<file path="config.mk">
export PLATFORM = ihp-sg13g2
export DESIGN_NAME = vc_sched6
export DESIGN_NICKNAME = d
export VERILOG_FILES = /design/src/rtl/vc_sched6.sv
export SDC_FILE = /design/constraint.sdc
export NUM_CORES = 1
export LEC_CHECK = 0
export ABC_CLOCK_PERIOD_IN_PS = 3800
export BUFFER_PORTS_ARGS = -buffer_cell sg13g2_buf_2
export CORE_MARGIN = 20
export CORE_UTILIZATION = 55
export DETAILED_ROUTE_END_ITERATION = 10
export PLACE_DENSITY = 0.86
export SKIP_CTS_REPAIR_TIMING = 1
export SLEW_MARGIN = 30
export SYNTH_ARGS = -nofsm -noshare
export SYNTH_HDL_FRONTEND = slang
export SYNTH_SLANG_ARGS = --single-unit
</file>
<file path="constraint.sdc">
create_clock -name clk -period 3.8 [get_ports clk]
set_input_delay 0.19 -clock clk [delete_from_list [all_inputs] [get_ports clk]]
set_output_delay 0.19 -clock clk [all_outputs]
set_load 0.01 [all_outputs]
</file>
<file path="src/rtl/vc_sched6.sv">
// -----------------------------------------------------------------------------
// vc_sched6 -- oldest-first scheduler sharing one router output port among six
// virtual channels.
//
// Each cycle the eligible VC (head flit present, downstream credit available)
// with the smallest injection timestamp is popped into a one-entry output
// register. A VC that has waited STARVE_LIMIT cycles overrides the age choice.
// The output register hands off to switch traversal with valid/ready.
//
// Ports
//   clk         rising-edge clock
//   rst_n       asynchronous active-low reset
//   req_valid   [5:0]  VC i holds a head flit
//   req_time    [6*TIME_WIDTH-1:0]  head-flit timestamp of VC i at [i*TIME_WIDTH +: TIME_WIDTH]
//   credit_ret  [5:0]  one-cycle pulse returns one downstream credit for VC i
//   out_ready   downstream accepts the output register this cycle
//   req_pop     [5:0]  combinational one-hot pop of the granted VC's head flit
//   out_valid   output register holds a granted flit
//   out_vc      index of the granted VC
//   out_time    timestamp of the granted flit
//   credit_err  sticky: credit returned to a VC whose counter was already full
// -----------------------------------------------------------------------------
module vc_sched6 #(
   parameter int TIME_WIDTH     = 8,
   parameter int VC_INDEX_WIDTH = 3,
   parameter int CREDIT_DEPTH   = 4,
   parameter int STARVE_LIMIT   = 15
) (
   input  logic                        clk,
   input  logic                        rst_n,
   input  logic [5:0]                  req_valid,
   input  logic [6*TIME_WIDTH-1:0]     req_time,
   input  logic [5:0]                  credit_ret,
   input  logic                        out_ready,
   output logic [5:0]                  req_pop,
   output logic                        out_valid,
   output logic [VC_INDEX_WIDTH-1:0]   out_vc,
   output logic [TIME_WIDTH-1:0]       out_time,
   output logic                        credit_err
);

   localparam int NUM_VC = 6;
   localparam int CRED_W = 3;   // holds 0..7
   localparam int WAIT_W = 8;   // holds 0..255

   typedef logic [CRED_W-1:0]         cred_t;
   typedef logic [WAIT_W-1:0]         wait_t;
   typedef logic [VC_INDEX_WIDTH-1:0] vc_t;
   typedef logic [TIME_WIDTH-1:0]     time_t;

   localparam cred_t CRED_FULL = cred_t'(CREDIT_DEPTH);
   localparam wait_t WAIT_MAX  = wait_t'(STARVE_LIMIT);

   cred_t credit_q [NUM_VC];
   cred_t credit_d [NUM_VC];
   wait_t wait_q   [NUM_VC];
   wait_t wait_d   [NUM_VC];

   logic  out_valid_q, out_valid_d;
   vc_t   out_vc_q,    out_vc_d;
   time_t out_time_q,  out_time_d;
   logic  credit_err_q, credit_err_d;

   logic [NUM_VC-1:0] elig;
   logic [NUM_VC-1:0] grant_vec;
   logic              load;
   logic              any_elig;
   logic              starve_found;
   vc_t               age_idx;
   vc_t               starve_idx;
   vc_t               sel_idx;
   time_t             best_time;
   time_t             sel_time;

   // Arbitration: starvation override first, otherwise minimum timestamp.
   always_comb begin
      load         = !out_valid_q || out_ready;
      elig         = '0;
      any_elig     = 1'b0;
      age_idx      = '0;
      best_time    = '0;
      starve_found = 1'b0;
      starve_idx   = '0;

      for (int i = 0; i < NUM_VC; i++) begin
         elig[i] = req_valid[i] && (credit_q[i] != '0);
      end

      // Strict less-than keeps the lower index on ties.
      for (int i = 0; i < NUM_VC; i++) begin
         if (elig[i]) begin
            if (!any_elig || (req_time[i*TIME_WIDTH +: TIME_WIDTH] < best_time)) begin
               age_idx   = vc_t'(i);
               best_time = req_time[i*TIME_WIDTH +: TIME_WIDTH];
            end
            any_elig = 1'b1;
         end
      end

      // Scan downward so the lowest starving index is the one left standing.
      for (int i = NUM_VC - 1; i >= 0; i--) begin
         if (elig[i] && (wait_q[i] == WAIT_MAX)) begin
            starve_found = 1'b1;
            starve_idx   = vc_t'(i);
         end
      end

      sel_idx  = starve_found ? starve_idx : age_idx;
      sel_time = req_time[int'(sel_idx)*TIME_WIDTH +: TIME_WIDTH];

      grant_vec = '0;
      if (load && any_elig && rst_n) begin
         grant_vec[sel_idx] = 1'b1;
      end
   end

   // Output register, credit counters and wait counters.
   always_comb begin
      out_valid_d  = out_valid_q;
      out_vc_d     = out_vc_q;
      out_time_d   = out_time_q;
      credit_err_d = credit_err_q;

      if (load) begin
         out_valid_d = any_elig;
         if (any_elig) begin
            out_vc_d   = sel_idx;
            out_time_d = sel_time;
         end
      end

      for (int i = 0; i < NUM_VC; i++) begin
         credit_d[i] = credit_q[i];
         case ({grant_vec[i], credit_ret[i]})
            2'b10:   credit_d[i] = credit_q[i] - cred_t'(1);
            2'b01: begin
               // A return on a full counter is an upstream protocol error; keep the count.
               if (credit_q[i] == CRED_FULL) begin
                  credit_err_d = 1'b1;
               end else begin
                  credit_d[i] = credit_q[i] + cred_t'(1);
               end
            end
            default: credit_d[i] = credit_q[i];
         endcase

         // Waiting counts even while credit-starved or while the output is stalled.
         if (!req_valid[i] || grant_vec[i]) begin
            wait_d[i] = '0;
         end else if (wait_q[i] != WAIT_MAX) begin
            wait_d[i] = wait_q[i] + wait_t'(1);
         end else begin
            wait_d[i] = wait_q[i];
         end
      end
   end

   always_ff @(posedge clk or negedge rst_n) begin
      if (!rst_n) begin
         out_valid_q  <= 1'b0;
         out_vc_q     <= '0;
         out_time_q   <= '0;
         credit_err_q <= 1'b0;
         for (int i = 0; i < NUM_VC; i++) begin
            credit_q[i] <= CRED_FULL;
            wait_q[i]   <= '0;
         end
      end else begin
         out_valid_q  <= out_valid_d;
         out_vc_q     <= out_vc_d;
         out_time_q   <= out_time_d;
         credit_err_q <= credit_err_d;
         for (int i = 0; i < NUM_VC; i++) begin
            credit_q[i] <= credit_d[i];
            wait_q[i]   <= wait_d[i];
         end
      end
   end

   assign req_pop    = grant_vec;
   assign out_valid  = out_valid_q;
   assign out_vc     = out_vc_q;
   assign out_time   = out_time_q;
   assign credit_err = credit_err_q;

endmodule
</file>
After elaboration in Yosys (flattened, before gate mapping) --
Index checks and enable logic that the tools add are counted. W data, S select, Z words.
Word-level totals: flip-flop bits (word level) 79
Operators by class: add/sub/neg operators 18, $lt $le $gt $ge 7, equal/unequal tests 36, shifts and indexed selects 1, mux-type cells 77, reductions and logical operators 64
Operators by type and width (number):
- $mux W8 | 21
- $mux W3 | 21
- $add A8 B1 Y8 const B | 6
- $eq A8 B4 Y1 const B | 6
- $ne A8 B4 Y1 const B | 6
- $shiftx A48 B7 Y8 | 1
- $lt A8 B8 Y1 | 5
- $pmux W3 S2 | 6
- $mux W1 | 27
- $reduce_bool A2 Y1 | 12
- $add A3 B1 Y3 const B | 6
- $eq A3 B3 Y1 const B | 6
- $reduce_bool A3 Y1 | 6
- $sub A3 B1 Y3 const B | 6
- $logic_and A1 B1 Y1 | 15
- $reduce_and A2 Y1 | 7
- $eq A2 B1 Y1 const B | 6
- $eq A2 B2 Y1 const B | 6
- $logic_not A1 Y1 | 12
- $logic_or A1 B1 Y1 | 12
- $ne A2 B2 Y1 const B | 6
- $mux W6 | 1
- $lt A3 B4 Y1 const B | 1
- $demux W1 S3 | 1
- $ge A3 B1 Y1 const B | 1

Logic depth before layout (Yosys ltp) --
Gate-level depths: netlist (run 1).
depth in word-level cells 41, gate-level depth with buffers 32, depth with buffers taken out 22

Worst setup path before layout (run 1) --
Ideal clock, no wire load.
path type input to register, start input port req_time[2], end register credit_err_q (netlist: credit_err), library setup time 0.135 ns, arrival time 3.485 ns, required time 3.665 ns, slack 0.179 ns, cell stages on the path 29, path buffers 9, cell sequence buf_4 -> a221oi_1 -> a221oi_1 -> buf_2 -> nor3_2 -> or3_1 -> buf_8 -> a22oi_1 -> buf_4 -> a221oi_1 -> o21ai_1 -> nand2_1 -> buf_4 -> mux2_1 -> nor4_2 -> a21o_2 -> buf_8 -> mux2_2 -> or2_2 -> a21o_2 -> buf_4 -> and4_1 -> nor4_2 -> or2_1 -> buf_2 -> nand3_1 -> buf_4 -> a221oi_1 -> nand4_1
On the way: word-level cells in the longest chain between the ends 39
Ends and longest elaborated chain:
- start, declared | RTL line 32 | input logic [6*TIME_WIDTH-1:0] req_time,
- $mux W8 * | RTL line 91 | if (elig[i]) begin
- $lt A8 B8 Y1 | RTL line 92 | if (!any_elig || (req_time[i*TIME_WIDTH +: TIME_WIDTH] < best_time)) begin
- $logic_or A1 B1 Y1 | RTL line 92
- $mux W8 | RTL line 92
- $mux W8 | RTL line 91
- $lt A8 B8 Y1 | RTL line 92
- $logic_or A1 B1 Y1 | RTL line 92
- $mux W8 | RTL line 92
- [24 not listed]
- $mux W1 | RTL line 134 | case ({grant_vec[i], credit_ret[i]})
- $mux W1 | RTL line 138 | if (credit_q[i] == CRED_FULL) begin
- $mux W1 | RTL line 134
- $mux W1 | RTL line 138
- $mux W1 | RTL line 134
- $mux W1 | RTL line 138
- $mux W1 * | RTL line 134
- via credit_err_d | RTL line 62 | logic credit_err_q, credit_err_d;
- end signal, assigned | RTL line 172 | credit_err_q <= credit_err_d;
- end, declared | RTL line 62
The timed path passes the listed nets; every way through them passes the cells marked *. A chain may end at the register's enable or synchronous reset.

Worst setup path in the final report (run 1) --
start register credit_q[16] (netlist name), end output port req_pop[0]
On the way: word-level cells in the longest chain between the ends 29
Ends and longest elaborated chain:
- start, declared | RTL line 54 | cred_t credit_q [NUM_VC];
- start signal, assigned by index | RTL line 174 | credit_q[i] <= credit_d[i];
- $reduce_bool A3 Y1 * | RTL line 86 | elig[i] = req_valid[i] && (credit_q[i] != '0);
- $logic_and A1 B1 Y1 * | RTL line 86
- $mux W8 / $mux W1 (equally long branches) | RTL line 91
- $lt A8 B8 Y1 / $logic_not A1 Y1 (equally long branches) | RTL line 92
- $logic_or A1 B1 Y1 | RTL line 92
- $mux W8 | RTL line 92
- $mux W8 | RTL line 91
- $lt A8 B8 Y1 | RTL line 92
- [13 not listed]
- $mux W3 | RTL line 92
- $mux W3 | RTL line 91
- $mux W3 | RTL line 108 | sel_idx = starve_found ? starve_idx : age_idx;
- $lt A3 B4 Y1 (implied by the code) / $ge A3 B1 Y1 (equally long branches) | RTL line 113 | grant_vec[sel_idx] = 1'b1;
- $logic_and A1 B1 Y1 (implied by the code) | RTL line 113
- $mux W1 (implied by the code) | RTL line 113
- $demux W1 S3 | RTL line 113
- $mux W6 * | RTL line 112 | if (load && any_elig && rst_n) begin
- end, declared | RTL line 35 | output logic [5:0] req_pop,
Every way passes the cells marked *; elsewhere a longest branch is shown, timed or not.

==> run metrics, run 1 <==
outcome=finished with violations; failing checks=fanout limit, setup timing; Max Freq=242 MHz; setup TNS=-12.84 ns; CTS Sinks=79; wire per inst=27.4 um; Pwr Density=311 mW/mm2; flop and latch count out of synthesis=79; IO Count=82; sequential-to-total area share from yosys stat=0.314; die area=0.0360 mm2; register share of total power=0.329; Port Buffers=81; YS warnings=1; Root Driver=buf_8; max_cap viols=0; DRT antenna net count=0; clock power share=0.194; R2R setup slack=-0.25 ns; Chip Width=190 um; Rel. slew slack=0.832; first-pass GRT wire length=43.9 mm; Mapped Cells=951; 1st-iter DRT viols=799; reg2reg path depth=27; Max VDD drop=19.5 mV; final cell utilization of the core=0.701; crit path DAT=3.95 ns; Final Max Slew Viols=0; synthesized area=0.0123 mm2; Mapped Nets=1014; largest net degree at the start of global routing=17; dpl cells=1057; gr usage total=0.102; gr ovfl total=0; Worst setup SP type=register; CP Data Required Time=3.61 ns; Via density=6.99; Tot Pwr=4670 uW; H-tree Lvls=4; DRC Markers=0; RSZ-0062 raised after global routing=true; crit path time final=4.14 ns; CP Max Fanout=6; Clock Path Buffers=2; slew of the pin with the lowest slew margin=0.422 ns; worst min path class=input pin to async pin; Sw Ratio=0.339; Primary FF master, synth=dfrbpq_1; P_leak=0.511 uW; Final Non-Filler Cells=1154; pre-CTS setup slack=-0.150 ns; drt total wl=31.7 mm; CTS tree=built; Nets=1218; First-pass DRT Iterations=7; Area growth, synth to finish=21.9%; die height=190 um; Diodes inserted=0; combinational share of power=0.476; Worst setup EP type=primary output; initial antenna violation count=0; share of cells above drive strength 1=0.205; Worst-path clk slew=0.03 ns; Setup-failing EPs final=79; Rows=38; fin worst setup slack=-0.336 ns; vias=8067; final hold viol count=0; TAP cells=0; Tcrit/Tclk final=1.09; RePlAce Congestion=0.530; Floorplan Core Area=0.0214 mm2; Mean Syn Cell Area=13.0 um2; max-fanout violation count=1; starting density of the core=0.575; Synth cell types=43; dpl hpwl=22.7 mm; Final Skew=0.0221 ns; vias in the first global route=6879; Skew-Pair Late Insertion Delay=0.31 ns; CTS Buf Count=17; Setup CP Type=register to primary output; Psw=1590 uW; Cell Int Power=3090 uW
[placed cells by master, fill, tap and decap left out, drive strengths merged]
cell,instances
dfrbpq,79
xor2,29
or3,9
buf,278
nor3,35
and4,10
nand4,29
nand3,97
nor2b,25
nand3b,1
and3,7
a21oi,47
mux2,19
a22oi,31
a21o,15
inv,61
nand2b,24
or4,3
nor4,22
nand2,99
nor2,92
o21ai,66
xnor2,14
a221oi,18
or2,19
and2,25
[routing by layer]
layer	GRT usage	wire [um]	part of all wire
Metal4	0.00210	3370	0.11
Metal2	0.271	15600	0.49
Metal5	0	52	0.0016
Metal3	0.151	12600	0.40
[metrics by stage]
step           hold slack, ns  area [um2]
2_1_floorplan           0.271       12300
3_3_place_gp            0.272       13200
3_5_place_dp            0.278       13200
4_1_cts                0.0994       14000
5_1_grt                0.0971       15000
6_report                0.131       15000
[worst paths after layout]
kind,startpoint,to
worst max-delay path,credit_q[16]$_DFFE_PN0P_,req_pop[0]
worst min-delay path,rst_n,credit_q[4]$_DFFE_PN0P_
worst max register to register,credit_q[16]$_DFFE_PN0P_,credit_q[7]$_DFFE_PN0P_
worst min register to register,out_vc[0]$_DFFE_PN0P_,out_vc[0]$_DFFE_PN0P_
max in group asynchronous,rst_n,out_time[3]$_DFFE_PN0P_
min in group clk,req_valid[5],out_valid$_DFFE_PN0P_
[worst max-delay path, cell delays in order, from the launching register on]
cell	delay, ns
dfrbpq_2	0.19
nor2_2	0.07
a221oi_1	0.21
nor2b_2	0.20
buf_1	0.11
nand2b_2	0.12
nor2_2	0.07
a22oi_1	0.10
nand4_1	0.13
o21ai_1	0.21
buf_2	0.15
and4_2	0.21
nor3_1	0.05
nor4_2	0.19
a21o_2	0.19
buf_2	0.09
mux2_2	0.19
or2_2	0.15
a21o_2	0.18
nand4_1	0.07
and4_1	0.21
a21o_2	0.18
nand4_1	0.16
buf_8	0.13
inv_8	0.03
buf_8	0.06
[flip-flops by register name, indices dropped and copies added, names as in the netlist]
register	count
wait_q	48
credit_err	1
out_valid	1
out_vc	3
out_time	8
credit_q	18
[area by class of cell]
cell class	instances	area [um2]
Timing Repair Buffer	261	2440
Multi-Input combinational cell	736	7610
Fill cell	1004	6410
Clock buffer	17	749
Sequential cell	79	3880
Inverter	60	347
Clock inverter	1	5.44
[synthesized netlist by cell type, types with 7 or more instances]
cell type  number  share of area
nor2b_1        24          0.018
and4_1          9          0.011
nor4_1         13          0.011
nand2_1        95          0.056
nand4_1        29          0.026
a221oi_1       18          0.021
nand3_1        97          0.071
buf_2          22          0.016
inv_1          58          0.026
dfrbpq_1       79           0.31
or3_1           8         0.0082
or2_1          18          0.013
nor2_1         87          0.051
xor2_1         29          0.034
o21ai_1        66          0.049
mux2_1         18          0.026
buf_1          37          0.022
and3_1          7         0.0072
nand2b_1       22          0.016
and2_1         25          0.018
a21o_1         13          0.013
buf_4          12          0.014
nor4_2          9          0.016
a21oi_1        42          0.031
nor3_1         33          0.024
a22oi_1        31          0.027
xnor2_1        14          0.016
[power groups by stage]
stage               sequential [uW]  clock [uW]  combinational, uW
finish                         1540         907               2230
global route                   1550         955               2380
CTS                            1530         912               1770
detailed placement             1530           0               1750
global placement               1530           0               1710
floorplan                      1490           0               1300
[logic make-up (layout without fill, tap and decap cells)]
| logic type | after synthesis | after routing | share of synthesized area |
|---|---|---|---|
| buf+inv | 136 | 339 | 0.0887 |
| flops | 79 | 79 | 0.314 |
| mux | 19 | 19 | 0.0281 |
| xor+xnor | 43 | 43 | 0.0506 |
| compound gates | 177 | 177 | 0.150 |
| simple gates | 497 | 497 | 0.369 |
Note: power is estimated with default switching activity, not from simulation.
==> run 2, diff against run 1 <==
--- a/config.mk
+++ b/config.mk
@@ -10,6 +10,7 @@
 export CORE_MARGIN = 20
 export CORE_UTILIZATION = 55
 export DETAILED_ROUTE_END_ITERATION = 10
+export GPL_TIMING_DRIVEN = 0
 export PLACE_DENSITY = 0.86
 export SKIP_CTS_REPAIR_TIMING = 1
 export SLEW_MARGIN = 30
==> run 2 against run 1 <==
Flip-flop and latch count stayed put. Critical endpoint is now req_pop[5]. Sequential power about the same. Non-clock buffer count increased by 16. Design area is 3.7% higher. Critical path type unchanged. Final cell count grew 1.4%. Global-route usage increased by 0.20 points. The run still ends with fanout limit, setup timing unresolved. Combinational power increased by 15%. Routed wire length grew 3.9%. Clock-buffer cell count is the same.
==> run metrics, run 2 (synthesized netlist as in run 1, its figures left out) <==
outcome=finished with violations; failing checks=fanout limit, setup timing; IO Count=82 (unchanged); Root Driver=buf_8; Worst setup EP type=primary output; max_cap viols=0 (unchanged); largest net degree at the start of global routing=17 (unchanged); Port Buffers=61 (-25%); Via density=6.90 (-1.2%); share of cells above drive strength 1=0.210 (+0.00575); First-pass DRT Iterations=5 (-2); CP max stage cell=a221oi_1; crit-path max cell delay=0.20 ns (about the same); 1st-iter DRT viols=669 (-16%); RePlAce Congestion=0.528 (-0.32%); Pwr Density=321 mW/mm2 (+3.1%); Worst setup SP type=register; drt total wl=32.9 mm (+3.9%); Worst Hold Slack=0.0848 ns (-0.0459 ns); DRT antenna net count=0 (unchanged); CTS Sinks=79 (unchanged); GRT Metal4 Usage=0.00482 (+0.00272); Skew-Pair Late Insertion Delay=0.30 ns (about the same); DRC Markers=0 (unchanged); Sw Ratio=0.334 (-0.00563); RSZ-0062 raised after global routing=true; P_leak=0.492 uW (-3.6%); Rel. slew slack=0.854 (+0.0223); first-pass GRT wire length=44.3 mm (+1.1%); TAP cells=0 (unchanged); Rows=38 (unchanged); Chip Width=190 um (unchanged); fillers=962 (-4.2%); Nets=1234 (+1.3%); CP Max Fanout=8 (+2); initial antenna violation count=0 (unchanged); Max VDD drop=15.2 mV (-22%); Setup CP Type=register to primary output; worst min path class=input pin to register; GR peak layer=Metal2; starting density of the core=0.575 (unchanged); Biggest register=wait_q; CP Data Required Time=3.61 ns (about the same); dpl hpwl=22.8 mm (+0.37%); CTS tree=built; Final Max Slew Viols=0 (unchanged); Worst-path clk slew=0.03 ns (about the same); die height=190 um (unchanged); crit-path most repeated cell=buf_8; register share of total power=0.305 (-0.024); Final Skew=0.00640 ns (-0.0157 ns); Max Freq=233 MHz (-3.5%); crit path DAT=4.10 ns (+0.15 ns); gr ovfl total=0 (unchanged); Floorplan Core Area=0.0214 mm2 (unchanged); gr usage total=0.104 (+0.00198); crit path time final=4.29 ns (+0.151 ns); Metal3 usage=0.160 (+0.00899); Clock Path Buffers=2 (unchanged); Cell Int Power=3330 uW (+7.8%); H-tree Lvls=4 (unchanged); max-fanout violation count=1 (unchanged); slew of the pin with the lowest slew margin=0.366 ns (-0.0559 ns); fin worst setup slack=-0.487 ns (-0.151 ns); Metal2 Resource Use GR=0.266 (-0.00532); CTS Buf Count=17 (unchanged); commonest non-fill, non-tap cell in the layout=buf_1; Psw=1670 uW (+5.2%); vias=8077 (+0.12%); final cell utilization of the core=0.727 (+0.0260); final hold viol count=0 (unchanged); Tcrit/Tclk final=1.13 (+0.0396); Area growth, synth to finish=26.4%; max reg flops=48 (unchanged); commonest non-fill, non-tap cells in the layout=buf_1, nand3_1, nand2_1, buf_2, dfrbpq_1; setup TNS=-22.86 ns (-10.02 ns); clock power share=0.181 (-0.013); vias in the first global route=6884 (+0.073%); Diodes inserted=0 (unchanged); die area=0.0360 mm2 (unchanged); Tot Pwr=5000 uW (+6.9%); wire per inst=28.1 um (+2.5%); combinational share of power=0.514 (+0.038); Setup-failing EPs final=81 (+2.5%)
-- run 2: cell count changes in the layout (fill, tap and decap cells not counted), sizes merged --
cell | before | now
buf | 278 | 294
-- run 2: power groups by stage --
stage	Sequential [uW]	Clock, uW	Combinational (uW)
4_1_cts	1500	905	1770
3_5_place_dp	1510	0	1770
3_3_place_gp	1510	0	1670
6_report	1520	904	2570
2_1_floorplan	1490	0	1300
5_1_grt	1540	938	2720
-- run 2: layer usage --
metal	up-vias	wire [um]
Metal4	14	3520
Metal5	-	62
Metal2	3702	16200
Metal3	562	13100
Metal1	3799	-
-- run 2: worst paths after layout --
check	slack, ns	to	start	cells past startpoint
min in group asynchronous	0.26	wait_q[15]$_DFFE_PN0P_	rst_n	2
max reg2reg	-0.38	credit_q[5]$_DFFE_PN1P_	credit_q[15]$_DFFE_PN0P_	33
max	-0.49	req_pop[5]	credit_q[15]$_DFFE_PN0P_	32
min	0.08	wait_q[24]$_DFFE_PN0P_	req_valid[2]	3
max in group asynchronous	2.73	wait_q[17]$_DFFE_PN0P_	rst_n	5
min reg2reg	0.28	out_vc[1]$_DFFE_PN0P_	out_vc[1]$_DFFE_PN0P_	2
-- run 2: final cells by class --
class                      count  area, um2  area share
inverter                      60        343      0.0220
sequential                    79       3880       0.249
timing repair buffer         205       2190       0.141
buffer                        72        818      0.0525
clock inverter                 1       5.44    0.000349
multi-input combinational    736       7600       0.488
clock buffer                  17        749      0.0481
-- run 2: metrics by stage --
step                instances  setup slack [ns]  instance area, um2
floorplan                 951             0.179               12300
global placement         1012            -0.423               12900
detailed placement       1051             -1.23               13200
CTS                      1069             -1.55               13900
global route             1170            -0.742               15600
finish                   1170            -0.487               15600
-- run 2: critical path: cells and delay by family (launching register included) --
kind | cells | cell delay (ns)
and+or+nand+nor | 12 | 1.32
buffers and inverters | 12 | 1.08
AOI/OAI and AO/OA | 6 | 0.90
muxes | 2 | 0.33
DFF | 1 | 0.18
